Note: the PDK is modified. The flow below ran on IHP SG13G2 with a modified .lib file, in which the cells' delays, pin capacitances and power were randomly rescaled. The results are therefore not those of the original IHP SG13G2. The other PDK files (.lef, .gds, wire RC) are unchanged.

--- src/rtl/carfield_boot_sequencer.sv ---
// carfield_boot_sequencer: single bus-master bring-up flow (OT preload/wake, host preload/wake, EOC polling)
// Ports:
//   clk_i, rst_i                  clock, asynchronous active-high reset
//   rtc_i                         RTC level; rising edges gate the start of the flow
//   boot_mode_i, preload_mode_i   flow selection, latched once the RTC wait completes
//   host_entry_i                  host entry address written at host wake
//   img_*                         image word stream (valid/ready handshake)
//   bus_*                         single-outstanding request/grant/response bus master
//   busy_o, done_o, exit_code_o, error_o   sequence status
module carfield_boot_sequencer #(
   parameter int unsigned             AddrWidth       = 32,
   parameter int unsigned             DataWidth       = 32,
   parameter int unsigned             RtcWaitEdges    = 4,
   parameter logic [DataWidth-1:0]    OtBootAddr      = DataWidth'(32'hE000_0080),
   parameter logic [AddrWidth-1:0]    OtWakeRegAddr   = AddrWidth'(32'h0300_0000),
   parameter logic [AddrWidth-1:0]    HostWakeRegAddr = AddrWidth'(32'h0300_0004),
   parameter logic [AddrWidth-1:0]    EocRegAddr      = AddrWidth'(32'h0300_0008),
   parameter int unsigned             PollInterval    = 64
) (
   input  logic                 clk_i,
   input  logic                 rst_i,
   input  logic                 rtc_i,
   input  logic [1:0]           boot_mode_i,
   input  logic [1:0]           preload_mode_i,
   input  logic [AddrWidth-1:0] host_entry_i,
   input  logic                 img_valid_i,
   output logic                 img_ready_o,
   input  logic                 img_sel_i,
   input  logic [AddrWidth-1:0] img_addr_i,
   input  logic [DataWidth-1:0] img_data_i,
   input  logic                 img_last_i,
   output logic                 bus_req_o,
   output logic                 bus_we_o,
   output logic [AddrWidth-1:0] bus_addr_o,
   output logic [DataWidth-1:0] bus_wdata_o,
   input  logic                 bus_gnt_i,
   input  logic                 bus_rvalid_i,
   input  logic [DataWidth-1:0] bus_rdata_i,
   output logic                 busy_o,
   output logic                 done_o,
   output logic [DataWidth-1:0] exit_code_o,
   output logic                 error_o
);
   typedef enum logic [3:0] {S_IDLE, S_DISPATCH, S_OT_LOAD, S_OT_WAKE, S_HOST_LOAD, S_HOST_WAKE, S_POLL, S_DONE, S_ERROR} state_t;
   typedef enum logic [1:0] {PH_NONE, PH_REQ, PH_RSP} phase_t;
   localparam int unsigned CntMax = PollInterval > RtcWaitEdges ? PollInterval : RtcWaitEdges;
   localparam int unsigned CntW   = $clog2(CntMax + 1);
   state_t                 r_state, w_next;
   phase_t                 r_ph;
   logic                   r_rtc_q, r_we, r_last;
   logic [CntW-1:0]        r_cnt;
   logic [1:0]             r_boot, r_pre;
   logic [AddrWidth-1:0]   r_addr;
   logic [DataWidth-1:0]   r_wdata, r_exit;
   logic                   w_rtc_rise, w_start, w_load, w_free, w_sel_ok, w_accept, w_bad, w_issue, w_cmpl;
   assign w_rtc_rise = rtc_i & ~r_rtc_q;
   assign w_start    = r_state == S_IDLE && w_rtc_rise && r_cnt == CntW'(RtcWaitEdges - 1);
   assign w_load     = r_state inside {S_OT_LOAD, S_HOST_LOAD};
   assign w_free     = r_ph == PH_NONE;
   assign w_sel_ok   = img_sel_i == (r_state == S_HOST_LOAD);
   assign w_accept   = w_load && w_free && img_valid_i && w_sel_ok;
   assign w_bad      = w_load && w_free && img_valid_i && !w_sel_ok;
   // wake writes fire on state entry; EOC reads fire once the poll gap has drained
   assign w_issue    = w_free && (r_state inside {S_OT_WAKE, S_HOST_WAKE} || (r_state == S_POLL && r_cnt == '0));
   // response may coincide with the grant or follow it
   assign w_cmpl     = (r_ph == PH_REQ && bus_gnt_i && bus_rvalid_i) || (r_ph == PH_RSP && bus_rvalid_i);
   assign img_ready_o = w_accept;
   assign bus_req_o   = r_ph == PH_REQ;
   assign bus_we_o    = r_we;
   assign bus_addr_o  = r_addr;
   assign bus_wdata_o = r_wdata;
   assign busy_o      = !(r_state inside {S_IDLE, S_DONE, S_ERROR});
   assign done_o      = r_state == S_DONE;
   assign error_o     = r_state == S_ERROR;
   assign exit_code_o = r_exit;
   always_ff @(posedge clk_i or posedge rst_i) begin
      if (rst_i) r_state <= S_IDLE;
      else r_state <= w_next;
   end
   always_comb begin
      w_next = r_state;
      case (r_state)
         S_IDLE:      w_next = w_start ? S_DISPATCH : S_IDLE;
         S_DISPATCH:  w_next = (r_boot == 2'd1 || (r_boot == 2'd0 && r_pre == 2'd3)) ? S_ERROR :
                               r_boot[1] ? S_POLL : r_pre == 2'd0 ? S_OT_LOAD : S_HOST_LOAD;
         S_OT_LOAD:   w_next = w_bad ? S_ERROR : (w_cmpl && r_last) ? S_OT_WAKE : S_OT_LOAD;
         S_OT_WAKE:   w_next = w_cmpl ? S_HOST_LOAD : S_OT_WAKE;
         S_HOST_LOAD: w_next = w_bad ? S_ERROR : (w_cmpl && r_last) ? S_HOST_WAKE : S_HOST_LOAD;
         S_HOST_WAKE: w_next = w_cmpl ? S_POLL : S_HOST_WAKE;
         S_POLL:      w_next = (w_cmpl && bus_rdata_i[0]) ? S_DONE : S_POLL;
         default:     w_next = r_state;
      endcase
   end
   always_ff @(posedge clk_i or posedge rst_i) begin
      if (rst_i) begin
         r_rtc_q <= 1'b0;
         r_cnt   <= '0;
         r_boot  <= '0;
         r_pre   <= '0;
         r_ph    <= PH_NONE;
         r_we    <= 1'b0;
         r_last  <= 1'b0;
         r_addr  <= '0;
         r_wdata <= '0;
         r_exit  <= '0;
      end else begin
         r_rtc_q <= rtc_i;
         // r_cnt counts RTC edges in IDLE and the idle gap between EOC reads in POLL
         if (r_state == S_IDLE && w_rtc_rise) r_cnt <= w_start ? '0 : r_cnt + 1'b1;
         else if (r_state == S_POLL && w_free && r_cnt != '0) r_cnt <= r_cnt - 1'b1;
         else if (r_state == S_POLL && w_cmpl && !bus_rdata_i[0]) r_cnt <= CntW'(PollInterval);
         if (w_start) begin
            r_boot <= boot_mode_i;
            r_pre  <= preload_mode_i;
         end
         if (w_accept || w_issue) begin
            r_ph    <= PH_REQ;
            r_we    <= r_state != S_POLL;
            r_last  <= img_last_i;
            r_addr  <= w_accept ? img_addr_i : r_state == S_OT_WAKE ? OtWakeRegAddr :
                       r_state == S_HOST_WAKE ? HostWakeRegAddr : EocRegAddr;
            r_wdata <= w_accept ? img_data_i : r_state == S_OT_WAKE ? OtBootAddr :
                       r_state == S_HOST_WAKE ? DataWidth'(host_entry_i) : '0;
         end else if (r_ph == PH_REQ && bus_gnt_i) r_ph <= bus_rvalid_i ? PH_NONE : PH_RSP;
         else if (r_ph == PH_RSP && bus_rvalid_i) r_ph <= PH_NONE;
         if (r_state == S_POLL && w_cmpl && bus_rdata_i[0]) r_exit <= bus_rdata_i >> 1;
      end
   end
endmodule

--- config.mk ---
export PLATFORM = ihp-sg13g2
export DESIGN_NAME = carfield_boot_sequencer
export DESIGN_NICKNAME = d
export VERILOG_FILES = /design/src/rtl/carfield_boot_sequencer.sv
export SDC_FILE = /design/constraint.sdc
export NUM_CORES = 1
export LEC_CHECK = 0
export CAP_MARGIN = 20
export CORE_MARGIN = 20
export CORE_UTILIZATION = 44
export DETAILED_ROUTE_END_ITERATION = 8
export DONT_BUFFER_PORTS = 1
export LIB_FILES = /design/modified/sg13g2_stdcell_typ_1p20V_25C.lib
export PLACE_DENSITY = 0.63
export SETUP_SLACK_MARGIN = 0.15
export SKIP_CTS_REPAIR_TIMING = 1
export SLEW_MARGIN = 20
export SYNTH_ARGS = -nofsm -noshare
export SYNTH_HDL_FRONTEND = slang
export SYNTH_SLANG_ARGS = --single-unit
--- constraint.sdc ---
create_clock -name clk_i -period 8.4 [get_ports clk_i]
set_clock_uncertainty 0.2 [all_clocks]
set_input_delay 2.1 -clock clk_i [delete_from_list [all_inputs] [get_ports clk_i]]
set_output_delay 2.1 -clock clk_i [all_outputs]
set_load 0.05 [all_outputs]
--- ihp-sg13g2_excerpts/config.mk ---
# From ihp-sg13g2/config.mk (excerpt)
# The design's config.mk overrides what is set with ?=.
export DONT_USE_CELLS += \
sg13g2_lgcp_1 \
sg13g2_sighold \
sg13g2_slgcp_1 \
sg13g2_dfrbp_2
export MIN_ROUTING_LAYER    ?= Metal2
export MAX_ROUTING_LAYER    ?= Metal5
--- ihp-sg13g2_excerpts/tech.lef ---
# From ihp-sg13g2/lef/sg13g2_tech.lef (excerpt)
LAYER Metal2
  TYPE ROUTING ;
  DIRECTION VERTICAL ;
  PITCH 0.48 ;
  WIDTH 0.20 ;
END Metal2
LAYER Metal3
  TYPE ROUTING ;
  DIRECTION HORIZONTAL ;
  PITCH 0.42 ;
  WIDTH 0.20 ;
END Metal3
LAYER Metal4
  TYPE ROUTING ;
  DIRECTION VERTICAL ;
  PITCH 0.48 ;
  WIDTH 0.20 ;
END Metal4
LAYER Metal5
  TYPE ROUTING ;
  DIRECTION HORIZONTAL ;
  PITCH 0.42 ;
  WIDTH 0.20 ;
END Metal5
# From ihp-sg13g2/lef/sg13g2_stdcell.lef (excerpt)
SITE CoreSite
  CLASS CORE ;
  SIZE 0.48 BY 3.78 ;
END CoreSite
--- ihp-sg13g2_excerpts/setRC.tcl ---
# From ihp-sg13g2/setRC.tcl (excerpt)
# kohm/um and pF/um, for estimates until the routed wires are extracted.
set_layer_rc -layer Metal2 -resistance 2.53519E-03 -capacitance 1.69121E-04
set_layer_rc -layer Metal3 -resistance 1.54329E-03 -capacitance 1.82832E-04
set_layer_rc -layer Metal4 -resistance 6.31424E-04 -capacitance 1.66454E-04
set_layer_rc -layer Metal5 -resistance 6.84051E-04 -capacitance 8.57431E-05
set_wire_rc -signal -resistance 2.07259E-03 -capacitance 1.73072E-04
set_wire_rc -clock -resistance 2.48603E-03 -capacitance 1.44812E-04
--- ihp-sg13g2_excerpts/modified/cells.lib ---
/* Modified .lib (not the original IHP SG13G2 values) */
/* An excerpt, not the whole library; the values are the modified ones that the flow read. It holds,
   for a selection of cell families, the type with the most instances after synthesis of run 1. Some
   cells of the worst setup path after synthesis of run 1 are included. Delay tables are given for
   some arcs of that path, cut to the rows and columns near its slews and loads. Of an arc's
   conditions, only those that set its delay on the path are kept. Further tables are examples, with
   their first few index points only. Other cells, attributes and tables are omitted. */
/* /design/modified/sg13g2_stdcell_typ_1p20V_25C.lib (modified) */
library (sg13g2_stdcell_typ_1p20V_25C) {
  delay_model : table_lookup;
  capacitive_load_unit (1,pf);
  leakage_power_unit : "1pW";
  time_unit : "1ns";
  voltage_unit : "1V";
  input_threshold_pct_fall : 50;
  input_threshold_pct_rise : 50;
  nom_voltage : 1.2;
  output_threshold_pct_fall : 50;
  output_threshold_pct_rise : 50;
  slew_lower_threshold_pct_fall : 20;
  slew_lower_threshold_pct_rise : 20;
  slew_upper_threshold_pct_fall : 80;
  slew_upper_threshold_pct_rise : 80;
  power_lut_template (POWER_7x7ds1) {
    variable_1 : input_transition_time;
    variable_2 : total_output_net_capacitance;
  }
  lu_table_template (TIMING_DELAY_7x7ds1) {
    variable_1 : input_net_transition;
    variable_2 : total_output_net_capacitance;
  }
  power_lut_template (passive_POWER_7x1ds1) {
    variable_1 : input_transition_time;
  }
  cell (sg13g2_a22oi_1) {
    area : 10.8486;
    cell_leakage_power : 163.861;
    pin (Y) {
      direction : "output";
      function : "!((A1*A2)+(B1*B2))";
      max_capacitance : 0.3;
      timing () {
        related_pin : "A1";
        timing_sense : negative_unate;
        timing_type : combinational;
        cell_rise (TIMING_DELAY_7x7ds1) {
          index_1 ("0.0186, 0.0966, 0.174");
          index_2 ("0.001, 0.0234, 0.039");
          values ( \
            "0.0692164, 0.237504, 0.352948", \
            "0.104996, 0.280136, 0.396058", \
            "0.126273, 0.315621, 0.43258" \
          );
        }
      }
      internal_power () {
        related_pin : "B2";
        rise_power (POWER_7x7ds1) {
          index_1 ("0.0186, 0.0966, 0.174");
          index_2 ("0.001, 0.0234, 0.039");
          values ( \
            "0.00245076, 0.00268218, 0.00267101", \
            "0.00219997, 0.00246803, 0.00252525", \
            "0.0022496, 0.00244965, 0.00244157" \
          );
        }
      }
    }
    pin (A1) {
      direction : "input";
      capacitance : 0.00273118;
    }
    pin (A2) {
      direction : "input";
      capacitance : 0.00272421;
    }
    pin (B1) {
      direction : "input";
      capacitance : 0.00267333;
    }
    pin (B2) {
      direction : "input";
      capacitance : 0.00265354;
    }
  }
  cell (sg13g2_and2_1) {
    area : 9.072;
    cell_leakage_power : 138.986;
    pin (X) {
      direction : "output";
      function : "(A*B)";
      max_capacitance : 0.3;
      timing () {
        related_pin : "B";
        timing_sense : positive_unate;
        timing_type : combinational;
        cell_fall (TIMING_DELAY_7x7ds1) {
          index_1 ("0.0186, 0.0966, 0.174");
          index_2 ("0.001, 0.0234, 0.039");
          values ( \
            "0.0682037, 0.130941, 0.16985", \
            "0.108076, 0.172069, 0.211138", \
            "0.134157, 0.199646, 0.238848" \
          );
        }
      }
    }
    pin (A) {
      direction : "input";
      capacitance : 0.00233916;
    }
    pin (B) {
      direction : "input";
      capacitance : 0.00233323;
    }
  }
  cell (sg13g2_buf_2) {
    area : 9.072;
    pin (X) {
      direction : "output";
      function : "A";
      max_capacitance : 0.6;
      timing () {
        related_pin : "A";
        timing_sense : positive_unate;
        timing_type : combinational;
        cell_fall (TIMING_DELAY_7x7ds1) {
          index_1 ("0.0186, 0.0966");
          index_2 ("0.001, 0.0468, 0.078");
          values ( \
            "0.109886, 0.220622, 0.283871", \
            "0.175192, 0.288268, 0.35167" \
          );
        }
      }
    }
    pin (A) {
      direction : "input";
      capacitance : 0.00280261;
    }
  }
  cell (sg13g2_buf_4) {
    area : 14.5152;
    cell_leakage_power : 485.79;
    pin (X) {
      direction : "output";
      function : "A";
      max_capacitance : 1.2;
    }
    pin (A) {
      direction : "input";
      capacitance : 0.0039613;
    }
  }
  cell (sg13g2_buf_8) {
    area : 23.5872;
    pin (X) {
      direction : "output";
      function : "A";
      max_capacitance : 2.4;
      timing () {
        related_pin : "A";
        timing_sense : positive_unate;
        timing_type : combinational;
        cell_fall (TIMING_DELAY_7x7ds1) {
          index_1 ("0.0186, 0.0966");
          index_2 ("0.001, 0.1872");
          values ( \
            "0.113473, 0.231451", \
            "0.180356, 0.300512" \
          );
        }
      }
    }
    pin (A) {
      direction : "input";
      capacitance : 0.00916538;
    }
  }
  cell (sg13g2_dfrbpq_1) {
    area : 48.9888;
    cell_leakage_power : 821.931;
    pin (Q) {
      direction : "output";
      function : "IQ";
      max_capacitance : 0.3;
      timing () {
        related_pin : "CLK";
        timing_sense : non_unate;
        timing_type : rising_edge;
        cell_rise (TIMING_DELAY_7x7ds1) {
          index_1 ("0.0186, 0.0966, 0.174");
          index_2 ("0.001, 0.0234, 0.039");
          values ( \
            "0.292303, 0.41431, 0.495311", \
            "0.362561, 0.485643, 0.566861", \
            "0.410562, 0.533417, 0.614615" \
          );
        }
      }
    }
    pin (CLK) {
      direction : "input";
      capacitance : 0.00235423;
      internal_power () {
        rise_power (passive_POWER_7x1ds1) {
          index_1 ("0.0186, 0.0966");
          values ( \
            "0.00740136, 0.00714254" \
          );
        }
      }
    }
    pin (D) {
      direction : "input";
      capacitance : 0.00120668;
    }
    pin (RESET_B) {
      direction : "input";
      capacitance : 0.00432366;
    }
    ff (IQ,IQN) {
      clear : "RESET_B'";
      clocked_on : "CLK";
      next_state : "D";
    }
  }
  cell (sg13g2_inv_1) {
    area : 5.4432;
    cell_leakage_power : 59.853;
    pin (Y) {
      direction : "output";
      function : "!(A)";
      max_capacitance : 0.3;
      timing () {
        related_pin : "A";
        timing_sense : negative_unate;
        timing_type : combinational;
        cell_rise (TIMING_DELAY_7x7ds1) {
          index_1 ("0.0186, 0.0966, 0.174");
          index_2 ("0.001, 0.0234, 0.039");
          values ( \
            "0.0339318, 0.14008, 0.211426", \
            "0.0657251, 0.210175, 0.284364", \
            "0.0816078, 0.265699, 0.348541" \
          );
        }
      }
    }
    pin (A) {
      direction : "input";
      capacitance : 0.0028101;
    }
  }
  cell (sg13g2_mux2_1) {
    area : 18.144;
    cell_leakage_power : 280.826;
    pin (X) {
      direction : "output";
      function : "(!S*A0)+(S*A1)";
      max_capacitance : 0.3;
      timing () {
        related_pin : "S";
        timing_sense : negative_unate;
        timing_type : combinational;
        when : "(A0 * !A1)";
        cell_fall (TIMING_DELAY_7x7ds1) {
          index_1 ("0.0186, 0.0966, 0.174");
          index_2 ("0.001, 0.0234");
          values ( \
            "0.217613, 0.321354", \
            "0.270027, 0.373655", \
            "0.303428, 0.40687" \
          );
        }
      }
      internal_power () {
        related_pin : "S";
        rise_power (POWER_7x7ds1) {
          index_1 ("0.0186, 0.0966");
          index_2 ("0.001, 0.0234");
          values ( \
            "0.0087137, 0.00907908", \
            "0.00862601, 0.00897286" \
          );
        }
      }
    }
    pin (A0) {
      direction : "input";
      capacitance : 0.00239127;
    }
    pin (A1) {
      direction : "input";
      capacitance : 0.00248076;
    }
    pin (S) {
      direction : "input";
      capacitance : 0.00434327;
    }
  }
  cell (sg13g2_nand2_1) {
    area : 7.2576;
    cell_leakage_power : 62.5591;
    pin (Y) {
      direction : "output";
      function : "!(A*B)";
      max_capacitance : 0.3;
      timing () {
        related_pin : "A";
        timing_sense : negative_unate;
        timing_type : combinational;
        cell_rise (TIMING_DELAY_7x7ds1) {
          index_1 ("0.0186, 0.0966, 0.174");
          index_2 ("0.001, 0.0234");
          values ( \
            "0.0381662, 0.145925", \
            "0.0734254, 0.217582", \
            "0.0910212, 0.274357" \
          );
        }
      }
    }
    pin (A) {
      direction : "input";
      capacitance : 0.00323224;
    }
    pin (B) {
      direction : "input";
      capacitance : 0.00333549;
    }
  }
  cell (sg13g2_nor2_1) {
    area : 7.2576;
    cell_leakage_power : 107.801;
    pin (Y) {
      direction : "output";
      function : "!(A+B)";
      max_capacitance : 0.3;
      timing () {
        related_pin : "A";
        timing_sense : negative_unate;
        timing_type : combinational;
        cell_rise (TIMING_DELAY_7x7ds1) {
          index_1 ("0.0186, 0.0966, 0.174");
          index_2 ("0.001, 0.0234");
          values ( \
            "0.0457232, 0.18848", \
            "0.0715156, 0.222404", \
            "0.0855301, 0.252004" \
          );
        }
      }
    }
    pin (A) {
      direction : "input";
      capacitance : 0.00282783;
    }
    pin (B) {
      direction : "input";
      capacitance : 0.00271473;
    }
  }
  cell (sg13g2_o21ai_1) {
    area : 9.072;
    cell_leakage_power : 131.706;
    pin (Y) {
      direction : "output";
      function : "!((A1+A2)*B1)";
      max_capacitance : 0.3;
      timing () {
        related_pin : "A1";
        timing_sense : negative_unate;
        timing_type : combinational;
        cell_rise (TIMING_DELAY_7x7ds1) {
          index_1 ("0.0186, 0.0966");
          index_2 ("0.001, 0.0234");
          values ( \
            "0.0675099, 0.225863", \
            "0.0963018, 0.258592" \
          );
        }
      }
    }
    pin (A1) {
      direction : "input";
      capacitance : 0.00384357;
    }
    pin (A2) {
      direction : "input";
      capacitance : 0.00380828;
    }
    pin (B1) {
      direction : "input";
      capacitance : 0.00365898;
    }
  }
  cell (sg13g2_or4_1) {
    area : 14.5152;
    cell_leakage_power : 196.092;
    pin (X) {
      direction : "output";
      function : "(A+B+C+D)";
      max_capacitance : 0.3;
      timing () {
        related_pin : "A";
        timing_sense : positive_unate;
        timing_type : combinational;
        cell_rise (TIMING_DELAY_7x7ds1) {
          index_1 ("0.0186, 0.0966, 0.174");
          index_2 ("0.001, 0.0234, 0.039");
          values ( \
            "0.123617, 0.25106, 0.331918", \
            "0.202453, 0.329616, 0.410502", \
            "0.25693, 0.386353, 0.466945" \
          );
        }
      }
    }
    pin (A) {
      direction : "input";
      capacitance : 0.00284664;
    }
    pin (B) {
      direction : "input";
      capacitance : 0.00274687;
    }
    pin (C) {
      direction : "input";
      capacitance : 0.00271083;
    }
    pin (D) {
      direction : "input";
      capacitance : 0.00262052;
    }
  }
  cell (sg13g2_tielo) {
    area : 7.2576;
    cell_leakage_power : 73.467;
    pin (L_LO) {
      direction : "output";
      function : "0";
    }
  }
  cell (sg13g2_xnor2_1) {
    area : 14.5152;
    cell_leakage_power : 173.343;
    pin (Y) {
      direction : "output";
      function : "!(A^B)";
      max_capacitance : 0.3;
      timing () {
        related_pin : "A";
        timing_sense : non_unate;
        timing_type : combinational;
        cell_rise (TIMING_DELAY_7x7ds1) {
          index_1 ("0.0186, 0.0966");
          index_2 ("0.001, 0.0234");
          values ( \
            "0.0718029, 0.246068", \
            "0.108158, 0.28853" \
          );
        }
      }
    }
    pin (A) {
      direction : "input";
      capacitance : 0.00567801;
    }
    pin (B) {
      direction : "input";
      capacitance : 0.00513919;
    }
  }
}
(results with the modified .lib)
; The excerpt's cells in the synthesized netlist of run 1
[synth_cells_by_type]
columns = lib_cell, count, total_area_um2
row1 = dfrbpq_1, 115, 5633.7
row2 = a22oi_1, 64, 694.3
row3 = inv_1, 47, 255.8
row4 = o21ai_1, 43, 390.1
row5 = nand2_1, 42, 304.8
row6 = mux2_1, 37, 671.3
row7 = nor2_1, 16, 116.1
row8 = buf_4, 14, 203.2
row9 = buf_2, 12, 108.9
row10 = buf_8, 11, 259.5
row11 = and2_1, 8, 72.6
row12 = or4_1, 3, 43.5
row13 = xnor2_1, 1, 14.5
row14 = tielo, 1, 7.3
row15 = types not in the excerpt (20), 97, 1075.9
row16 = total, 511, 9851.6

; Worst setup path after synthesis of run 1, arc by arc
; No wires, ideal clock.
[synth_path_start]
path_type = input port to output port
input_arrival_ns = 2.1000
[synth_path_arcs]
columns = lib_cell, pins, edge_in_out, in_slew_ns, fanout, load_cap_pF, arc_delay_ns, t_out_ns
row1 = mux2_1, S to X, rise to fall, 0.0000, 2, 0.0049, 0.2231, 2.3231
row2 = and2_1, B to X, fall to fall, 0.0652, 1, 0.0028, 0.0970, 2.4201
row3 = buf_2, A to X, fall to fall, 0.0241, 3, 0.0145, 0.1472, 2.5673
row4 = buf_8, A to X, fall to fall, 0.0638, 10, 0.0320, 0.1721, 2.7394
row5 = buf_8, A to X, fall to fall, 0.0521, 10, 0.0757, 0.1899, 2.9293
[synth_path_end]
arrival_ns = 2.9293
required_time_ns = 6.1000
slack_ns = 3.1707

(results with the modified .lib)
==> results of run 1 <==
-- area by class of cell --
type	instances	area (µm²)	share of cell area (%)
tie cells	1	7.26	0.0647
repair buffers	60	437	3.90
flip-flops and latches	115	5630	50.2
multi-input cells	302	3280	29.3
clock buffers	62	1600	14.3
inverters	47	256	2.28
-- power breakdown --
part           internal, mW  total, mW  switching (mW)
clock network         0.553      0.771           0.218
registers             0.487      0.488        0.000626
logic               0.00210     0.0109         0.00877
-- registers in the layout (all words and copies together), names as in the netlist, 2 cells and up --
register	flops
r_state	4
r_boot	2
r_cnt	7
exit_code_o	31
r_ph	2
bus_addr_o	32
bus_wdata_o	32
r_pre	2
-- cells by family after synthesis --
kind of cell,after synthesis
AOI/OAI and AO/OA,135
xor gates and xnor gates,2
and+or+nand+nor,127
buffers and inverters,93
other,1
muxes,38
DFF,115
-- metal layers --
| layer | part of all wire (%) | up-vias | routed length (µm) | GRT usage, % |
|---|---|---|---|---|
| Metal1 | - | 2032 | - | - |
| Metal5 | 0 | - | 0 | 0 |
| Metal4 | 2.5 | 0 | 560 | 0 |
| Metal2 | 50 | 1920 | 11100 | 19.5 |
| Metal3 | 47 | 73 | 10400 | 13.4 |
-- cell usage after synthesis, types with 2 or more instances --
cell type,instances,area (µm²)
and3_1,5,63.5
dfrbpq_1,115,5630
and4_1,2,29.0
nand3b_1,3,38.1
buf_8,11,259
o21ai_1,43,390
and2_1,8,72.6
inv_1,47,256
nor3_1,5,45.4
buf_1,8,58.1
nand4_1,6,65.3
a21o_1,4,50.8
a221oi_1,8,116
nor4_1,4,43.5
or2_1,2,18.1
a22oi_1,64,694
nand2_1,42,305
nor2b_1,11,99.8
nand3_1,8,72.6
buf_2,12,109
nand2b_1,9,81.6
a21oi_1,16,145
nor2_1,16,116
or4_1,3,43.5
mux2_1,37,671
buf_4,14,203
-- worst min-delay path: stages (launching register included) --
cell and delay, ps:
dfrbpq_1 390, nand2_1 110, o21ai_1 60
-- placed cells by master, fill, tap and decap left out, types with 5 or more instances in the layout --
master	n
nor2b_1	11
a22oi_1	64
nand2b_1	9
a21oi_1	16
nor2_1	16
and3_1	5
dfrbpq_1	115
nor3_1	5
o21ai_1	43
buf_1	72
a221oi_1	8
nand3_1	8
nand4_1	6
mux2_1	37
inv_1	47
nand2_1	42
buf_8	33
buf_16	16
and2_1	8
-- worst paths after layout --
path	from	to
max in group asynchronous	rst_i	bus_addr_o[18]
worst min register to register	r_cnt[2]	r_cnt[2]
worst min-delay path	r_cnt[2]	r_cnt[2]
min in group asynchronous	rst_i	r_boot[0]
worst max-delay path	img_sel_i	img_ready_o
worst max register to register	r_state[0]	bus_wdata_o[25]
==> impl_metrics.json, run 1 <==
{
  "grt_pass1_vias": 4065,
  "violations": "max-fanout violations",
  "dieArea_um2": 36000,
  "clock_sinks": 115,
  "clkLatencyLatePin_ps": 740,
  "ys.warnings.count": 1,
  "slowest_delay_ps": 360,
  "cap_violations": 0,
  "postLayoutCellArea_um2": 11200,
  "hp-class": "reg -> reg",
  "dp_hpwl_um": 17600,
  "dr.pass1.iters": 4,
  "vdd_drop_max_mv": 1.87,
  "finalSetupViolations": 0,
  "cts_made_buffers": 49,
  "fin_nets": 716,
  "cp.arrival_ps": 2660,
  "start_kind": "primary input",
  "drive_above_1_share_pct": 8.86,
  "slew_headroom_pct": 63.5,
  "finalWirelength_um": 22100,
  "tap_cells": 0,
  "outcome": "finished, violations left",
  "cts_tree": "built",
  "antenna_found_initial": 0,
  "io_pins": 242,
  "finalHoldViolations": 0,
  "crit_family": "simple AND/OR/NAND/NOR gates",
  "ys_ff_latch": 115,
  "hold_ws_ps": 421,
  "via_count": 4025,
  "final_cells": 587,
  "maxClockFrequency_mhz": 202,
  "p_leak_nw": 936,
  "wire_per_inst_um": 37.6,
  "netlist_area_um2": 9850,
  "grt_pass1_wl_um": 32000,
  "antenna_cells": 0,
  "gp_congestion": 0.595,
  "worstMarginPinSlew_ps": 915,
  "finalSetupTns_ps": 0,
  "synth_comb_area_leader": "compound AO/OA/AOI/OAI gates",
  "synthCells": 511,
  "synth-compound-area-share_pct": 14.2,
  "avgSynthCellArea_um2": 19.3,
  "avgViaCountPerCell": 6.86,
  "setup_ws_ps": 3440,
  "synthFlopType": "dfrbpq_1",
  "hold_depth": 2,
  "rows": 38,
  "muxShareOfSynthArea_pct": 7.20,
  "p_total_mw": 1.27,
  "ys_seq_area_share_pct": 57.2,
  "synthXorXnorAreaFrac_pct": 0.295,
  "drv_slew": 0,
  "antenna_left": 0,
  "fin_crit_ps": 4960,
  "die_w_um": 190,
  "drc": 0,
  "crit_fanout": 5,
  "end_kind": "primary output",
  "critical_path_required_ps": 6100,
  "synth-simple-area-share_pct": 11.6,
  "drt_iter0_markers": 157,
  "ctsRootBufferMaster": "buf_8",
  "core_um2": 21400,
  "ctsLongestPathBuffers": 3,
  "ys_types": 34,
  "die_h_um": 190,
  "final_util_pct": 52.3,
  "grt_usage_pct": 8.07,
  "syn_to_final_growth_pct": 13.8,
  "final.fill_count": 1142,
  "period_share_pct": 59.1,
  "clk_pin_slew_ps": 50,
  "start_util_pct": 46.0,
  "reg2reg_depth": 10,
  "synth_nets": 651,
  "path_cells": "mux2_1 > and2_1",
  "dpl_cell_area_um2": 9620,
  "drv_fanout": 1,
  "worst-path-buf-inv": 0,
  "grt_overflow": 0,
  "critical_path_class": "in -> out",
  "p_per_area_nw_per_um2": 113,
  "port_buffers": 0,
  "slowest_stage": "and2_1",
  "grt_max_degree": 17,
  "reg2reg_slack_ps": 4240,
  "place_inst": 525,
  "htreeDepth": 5,
  "place_ws_ps": 3130,
  "rsz0062_at_grt": "false",
  "cp_num_cells": 2
}
No activity file was read; power rests on OpenSTA's default activity.
==> run 2: changes to the inputs <==
--- a/config.mk
+++ b/config.mk
@@ -5,13 +5,14 @@
 export SDC_FILE = /design/constraint.sdc
 export NUM_CORES = 1
 export LEC_CHECK = 0
+export ABC_AREA = 1
 export CAP_MARGIN = 20
 export CORE_MARGIN = 20
 export CORE_UTILIZATION = 44
 export DETAILED_ROUTE_END_ITERATION = 8
 export DONT_BUFFER_PORTS = 1
 export LIB_FILES = /design/modified/sg13g2_stdcell_typ_1p20V_25C.lib
-export PLACE_DENSITY = 0.63
+export PLACE_DENSITY = 0.65
 export SETUP_SLACK_MARGIN = 0.15
 export SKIP_CTS_REPAIR_TIMING = 1
 export SLEW_MARGIN = 20
==> constraint.sdc (replaced) <==
create_clock -name clk_i -period 4.3 [get_ports clk_i]
set_clock_uncertainty 0.2 [all_clocks]
set_input_delay 1.075 -clock clk_i [delete_from_list [all_inputs] [get_ports clk_i]]
set_output_delay 1.075 -clock clk_i [all_outputs]
set_load 0.05 [all_outputs]
(results with the modified .lib)
==> run 2 against run 1 <==
The run still ends with max-fanout violations unresolved. Power up 100%. Synthesized cell count up 43%. Register-to-register slack worse by 3200 ps. Global-route usage up 0.46 points. Worst setup slack worse by 3100 ps. Core utilization down 1.1 points. Non-clock buffer count up 12. Final area up 11%. Critical endpoint unchanged. Largest power group unchanged.
==> impl_metrics.json, run 2 <==
{
  "outcome": "finished, violations left",
  "violations": "max-fanout violations",
  "dr.pass1.iters": 4,
  "reg2reg_slack_ps": 1050,
  "critical_path_required_ps": 3020,
  "ys_seq_area_share_pct": 51.3,
  "yosysTopAreaCell": "dfrbpq_1",
  "antenna_left": 0,
  "period_share_pct": 91.3,
  "dr_wl_metal3_um": 12800,
  "drive_above_1_share_pct": 12.5,
  "cp.arrival_ps": 2650,
  "cts_made_buffers": 49,
  "metal2Wirelength_um": 12200,
  "rows": 41,
  "drc": 0,
  "via_count": 4953,
  "r2r-start": "r_state[2]",
  "maxClockFrequency_mhz": 255,
  "wire_per_inst_um": 31.1,
  "hp-class": "in -> reg",
  "io_pins": 242,
  "ctsRootBufferMaster": "buf_8",
  "die_w_um": 198,
  "worstMarginPinSlew_ps": 690,
  "slew_headroom_pct": 72.5,
  "place_inst": 759,
  "p_per_area_nw_per_um2": 205,
  "finalWirelength_um": 25500,
  "timing.rr.end": "bus_wdata_o[27]",
  "yosysMostFrequentCell": "inv_1",
  "antenna_found_initial": 0,
  "seq_power_share_pct": 39.2,
  "clk_pin_slew_ps": 50,
  "power_frac_comb_pct": 1.9,
  "synth_nets": 869,
  "fin_crit_ps": 3930,
  "synthFlopType": "dfrbpq_1",
  "core_um2": 24400,
  "start_util_pct": 45.0,
  "end_kind": "primary output",
  "dieArea_um2": 39200,
  "synth_top_area_share_pct": 51.3,
  "ys.warnings.count": 1,
  "grt_usage_pct": 8.53,
  "fin_nets": 950,
  "htreeDepth": 5,
  "grt_pass1_vias": 4975,
  "finalSetupViolations": 0,
  "netSwitchingPower_mw": 0.496,
  "syn_to_final_growth_pct": 13.7,
  "final_cell_mix": "131 x inv_1, 115 x dfrbpq_1, 89 x nor3_1, 85 x a21oi_1, 81 x buf_1",
  "grt_pass1_wl_um": 37400,
  "finalSetupTns_ps": 0,
  "cp_common_cell": "nor2_2",
  "cp-endpoint": "img_ready_o",
  "cap_violations": 0,
  "synthCells": 729,
  "netlist_area_um2": 11000,
  "drv_fanout": 1,
  "antenna_cells": 0,
  "grt_max_degree": 17,
  "final_common_cell": "inv_1",
  "port_buffers": 0,
  "path_cells": "inv_2 > nor2_2 > nand2_2 > nor2b_1 > nor2_2 > nor2_2 > buf_2 > buf_8",
  "final_cells": 821,
  "clkPwrFrac_pct": 58.9,
  "wl_metal4_um": 441,
  "drv_slew": 0,
  "startpoint": "r_state[2]",
  "ys_types": 27,
  "synthTopCellsByArea": "dfrbpq_1 51%, nor3_1 7.3%, a21oi_1 7.0%",
  "internal_power_mw": 2.06,
  "ctsLongestPathBuffers": 3,
  "crit_fanout": 8,
  "tap_cells": 0,
  "p_leak_nw": 1060,
  "slowest_delay_ps": 480,
  "ys_ff_latch": 115,
  "final.fill_count": 1413,
  "drt_iter0_markers": 255,
  "rsz0062_at_grt": "false",
  "power.share.switching_pct": 19.4,
  "clock_sinks": 115,
  "vdd_drop_max_mv": 2.68,
  "die_h_um": 198,
  "reg2reg_depth": 9,
  "cts_tree": "built",
  "clkLatencyLatePin_ps": 760,
  "finalHoldViolations": 0,
  "critical_path_class": "reg -> out",
  "start_kind": "register",
  "dp_hpwl_um": 20900,
  "gp_congestion": 0.639,
  "ys_top_cells_by_count": "132 x inv_1, 115 x dfrbpq_1, 89 x nor3_1",
  "avgViaCountPerCell": 6.03,
  "grt_overflow": 0,
  "slowest_stage": "dfrbpq_1",
  "avgSynthCellArea_um2": 15.1
}
==> run 2: changes by cell type in the layout (fill, tap and decap cells not counted), moves of 37 or more <==
cell	change
a21oi_1	+69
nor3_1	+84
a22oi_1	-60
mux2_1	-37
nor2b_1	+58
nor2_1	+61
inv_1	+84
==> run 2: through the flow <==
stage	utilization, %	instance area (µm²)	power, mW	hold WS, ps	setup WS [ps]
after detailed placement	44.6	10900	1.07	332	792
after CTS	51.2	12500	2.57	139	296
after global placement	44.6	10900	1.06	318	907
final	51.2	12500	2.56	167	372
after global routing	51.2	12500	2.65	119	168
after floorplan	-	11000	1.05	282	972
==> run 2: per-layer routing <==
layer / vias to the layer above / share of wire [%] / track usage (%)
Metal1: 2562 / - / -
Metal2: 2305 / 48 / 19.4
Metal3: 86 / 50 / 15.1
Metal4: 0 / 1.7 / 0
Metal5: - / 0 / 0
==> run 2: kinds of logic after synthesis <==
logic type | count (synthesis) | share of synthesized area (%)
buffers and inverters | 179 | 12.8
XOR/XNOR | 2 | 0.264
AND/OR/NAND/NOR | 300 | 23.2
flip-flops | 115 | 51.3
other | 1 | 0.0660
AO/OA/AOI/OAI | 132 | 12.4
==> run 2: worst min-delay path by stage <==
stage               from   endpoint  slack, ps  cells past startpoint
2_1_floorplan  r_boot[0]  r_boot[0]        280                      2
3_3_place_gp   r_boot[0]  r_boot[0]        320                      2
3_5_place_dp      r_last     r_last        330                      2
4_1_cts            rtc_i    r_rtc_q        140                      0
5_1_grt            rtc_i    r_rtc_q        120                      0
6_report           rtc_i    r_rtc_q        170                      0
==> run 2: power by group through the flow <==
stage                     Combinational (mW)  Clock, mW  Sequential [mW]
after detailed placement              0.0498          0             1.02
after floorplan                       0.0350          0             1.01
after CTS                             0.0497       1.52             1.00
final                                 0.0497       1.51             1.00
after global routing                  0.0565       1.58             1.00
after global placement                0.0473          0             1.02
==> run 2: cell type report <==
| cell class | instances | area (µm²) | area share [%] |
|---|---|---|---|
| Clock buffer | 62 | 1600 | 12.8 |
| Inverter | 137 | 764 | 6.11 |
| Multi-Input combinational cell | 434 | 3940 | 31.6 |
| Sequential cell | 115 | 5630 | 45.1 |
| Tie cell | 1 | 7.26 | 0.0581 |
| Timing Repair Buffer | 72 | 544 | 4.36 |
==> run 2: critical path, delay by kind of cell (launching register included) <==
family | cells | cell delay (ps)
buf+inv | 3 | 750
flops | 1 | 480
simple gates | 5 | 670
==> run 3: changes to the inputs <==
--- a/config.mk
+++ b/config.mk
@@ -13,6 +13,7 @@
 export DONT_BUFFER_PORTS = 1
 export LIB_FILES = /design/modified/sg13g2_stdcell_typ_1p20V_25C.lib
 export PLACE_DENSITY = 0.65
+export RECOVER_POWER = 25
 export SETUP_SLACK_MARGIN = 0.15
 export SKIP_CTS_REPAIR_TIMING = 1
 export SLEW_MARGIN = 20
(results with the modified .lib)
==> run 3 against run 2 <==
The flow still finishes with violations (max-fanout violations). Combinational power hardly changed. Largest power group unchanged. Largest cell class unchanged. Hold slack improved by 0.87 ps. Register-to-register slack improved by 20 ps. Wire length barely moved. Die area is the same. Critical path type unchanged. Critical endpoint unchanged. Sequential share of layout area about the same.
==> impl_metrics.json, run 3 (same netlist as run 2, synthesis figures left out) <==
{
  "outcome": "finished, violations left",
  "violations": "max-fanout violations",
  "slowest_stage": "dfrbpq_1",
  "clock_sinks": 115,
  "finalHoldViolations": 0,
  "wl_metal4_um": 450,
  "syn_to_final_growth_pct": 13.6,
  "slowest_delay_ps": 480,
  "worst-path-buf-inv": 3,
  "drive_above_1_share_pct": 12.3,
  "grt_usage_pct": 8.53,
  "fin_nets": 950,
  "finalWirelength_um": 25500,
  "grt_overflow": 0,
  "hp-class": "in -> reg",
  "drt_iter0_markers": 255,
  "die_h_um": 198,
  "cp_common_cell": "nor2_2",
  "crit_family": "buffers and inverters",
  "avgViaCountPerCell": 6.02,
  "end_kind": "primary output",
  "drv_fanout": 1,
  "dpl_cell_area_um2": 10900,
  "p_leak_nw": 1060,
  "core_um2": 24400,
  "gp_congestion": 0.639,
  "final_cells": 821,
  "period_share_pct": 91.3,
  "hold_ws_ps": 168,
  "dieArea_um2": 39200,
  "htreeDepth": 5,
  "ctsRootBufferMaster": "buf_8",
  "cts_made_buffers": 49,
  "maxClockFrequency_mhz": 255,
  "critical_path_class": "reg -> out",
  "tap_cells": 0,
  "grt_pass1_vias": 4975,
  "slew_headroom_pct": 72.5,
  "critical_path_required_ps": 3020,
  "path_cells": "inv_2 > nor2_2 > nand2_2 > nor2b_1 > nor2_2 > nor2_2 > buf_2 > buf_8",
  "ctsLongestPathBuffers": 3,
  "p_per_area_nw_per_um2": 205,
  "finalSetupTns_ps": 0,
  "grt_max_degree": 17,
  "final_common_cell": "inv_1",
  "fin_crit_ps": 3930,
  "dp_hpwl_um": 20900,
  "grt_pass1_wl_um": 37400,
  "postLayoutCellArea_um2": 12500,
  "metal2Wirelength_um": 12200,
  "port_buffers": 0,
  "clkLatencyLatePin_ps": 760,
  "cap_violations": 0,
  "rsz0062_at_grt": "false",
  "start_kind": "register",
  "worstMarginPinSlew_ps": 690,
  "antenna_cells": 0,
  "dr.pass1.iters": 4,
  "antenna_left": 0,
  "finalSetupViolations": 0,
  "drc": 0,
  "die_w_um": 198,
  "rows": 41,
  "final_cell_mix": "132 x inv_1, 115 x dfrbpq_1, 89 x nor3_1, 85 x a21oi_1, 82 x buf_1",
  "clk_pin_slew_ps": 50,
  "dr_wl_metal3_um": 12800,
  "cp.arrival_ps": 2650,
  "drv_slew": 0,
  "wire_per_inst_um": 31.1,
  "io_pins": 242,
  "start_util_pct": 45.0,
  "cts_tree": "built",
  "via_count": 4943,
  "vdd_drop_max_mv": 2.67,
  "place_inst": 759,
  "antenna_found_initial": 0,
  "crit_fanout": 8
}
## run 3: cell count changes in the layout (fill, tap and decap cells not counted)
cell,delta
buf_1,+1
inv_2,-1
inv_1,+1
buf_2,-1
## run 3: per-stage QoR
step / setup WS (ps) / util [%] / power [mW]
after global routing: 168 / 51.2 / 2.64
after CTS: 296 / 51.2 / 2.57
after floorplan: 972 / - / 1.05
after detailed placement: 792 / 44.6 / 1.07
after global placement: 907 / 44.6 / 1.06
final: 374 / 51.2 / 2.56
## run 3: cell type report
| class | instances | area (µm²) |
|---|---|---|
| Clock buffer | 62 | 1600 |
| Inverter | 137 | 762 |
| Timing Repair Buffer | 72 | 543 |
| Sequential cell | 115 | 5630 |
| Tie cell | 1 | 7.26 |
| Fill cell | 1413 | 11900 |
| Multi-Input combinational cell | 434 | 3940 |
## run 3: worst paths after layout
check                           start         endpoint  slack (ps)  cells past startpoint
setup / recovery           r_state[2]      img_ready_o         370                      8
hold / removal                  rtc_i          r_rtc_q         170                      0
setup reg to reg           r_state[2]  bus_wdata_o[27]        1070                      9
hold reg to reg             r_boot[0]        r_boot[0]         350                      2
max in group asynchronous       rst_i   exit_code_o[5]        2060                      4
min in group asynchronous       rst_i  exit_code_o[29]         940                      2
## run 3: worst reg2reg max path: stages, from the launching register on
cell,delay (ps)
dfrbpq_1,480
inv_2,150
nor2_2,160
nand2_2,230
nor3_1,200
nor2b_1,110
o21ai_1,420
buf_2,410
buf_1,440
a21oi_2,160
## run 3: power breakdown
group | switching [mW] | internal [mW] | total [mW]
registers | 0.0355 | 0.969 | 1.00
logic | 0.0354 | 0.0140 | 0.0495
clock network | 0.424 | 1.08 | 1.51
total | 0.495 | 2.06 | 2.56
## run 3: per-layer routing
metal   vias to the layer above  global-route usage [%]  part of all wire, %
Metal5                        -                       0                    0
Metal4                        0                       0                  1.8
Metal3                       84                    15.1                   50
Metal2                     2297                    19.4                   48
Metal1                     2562                       -                    -
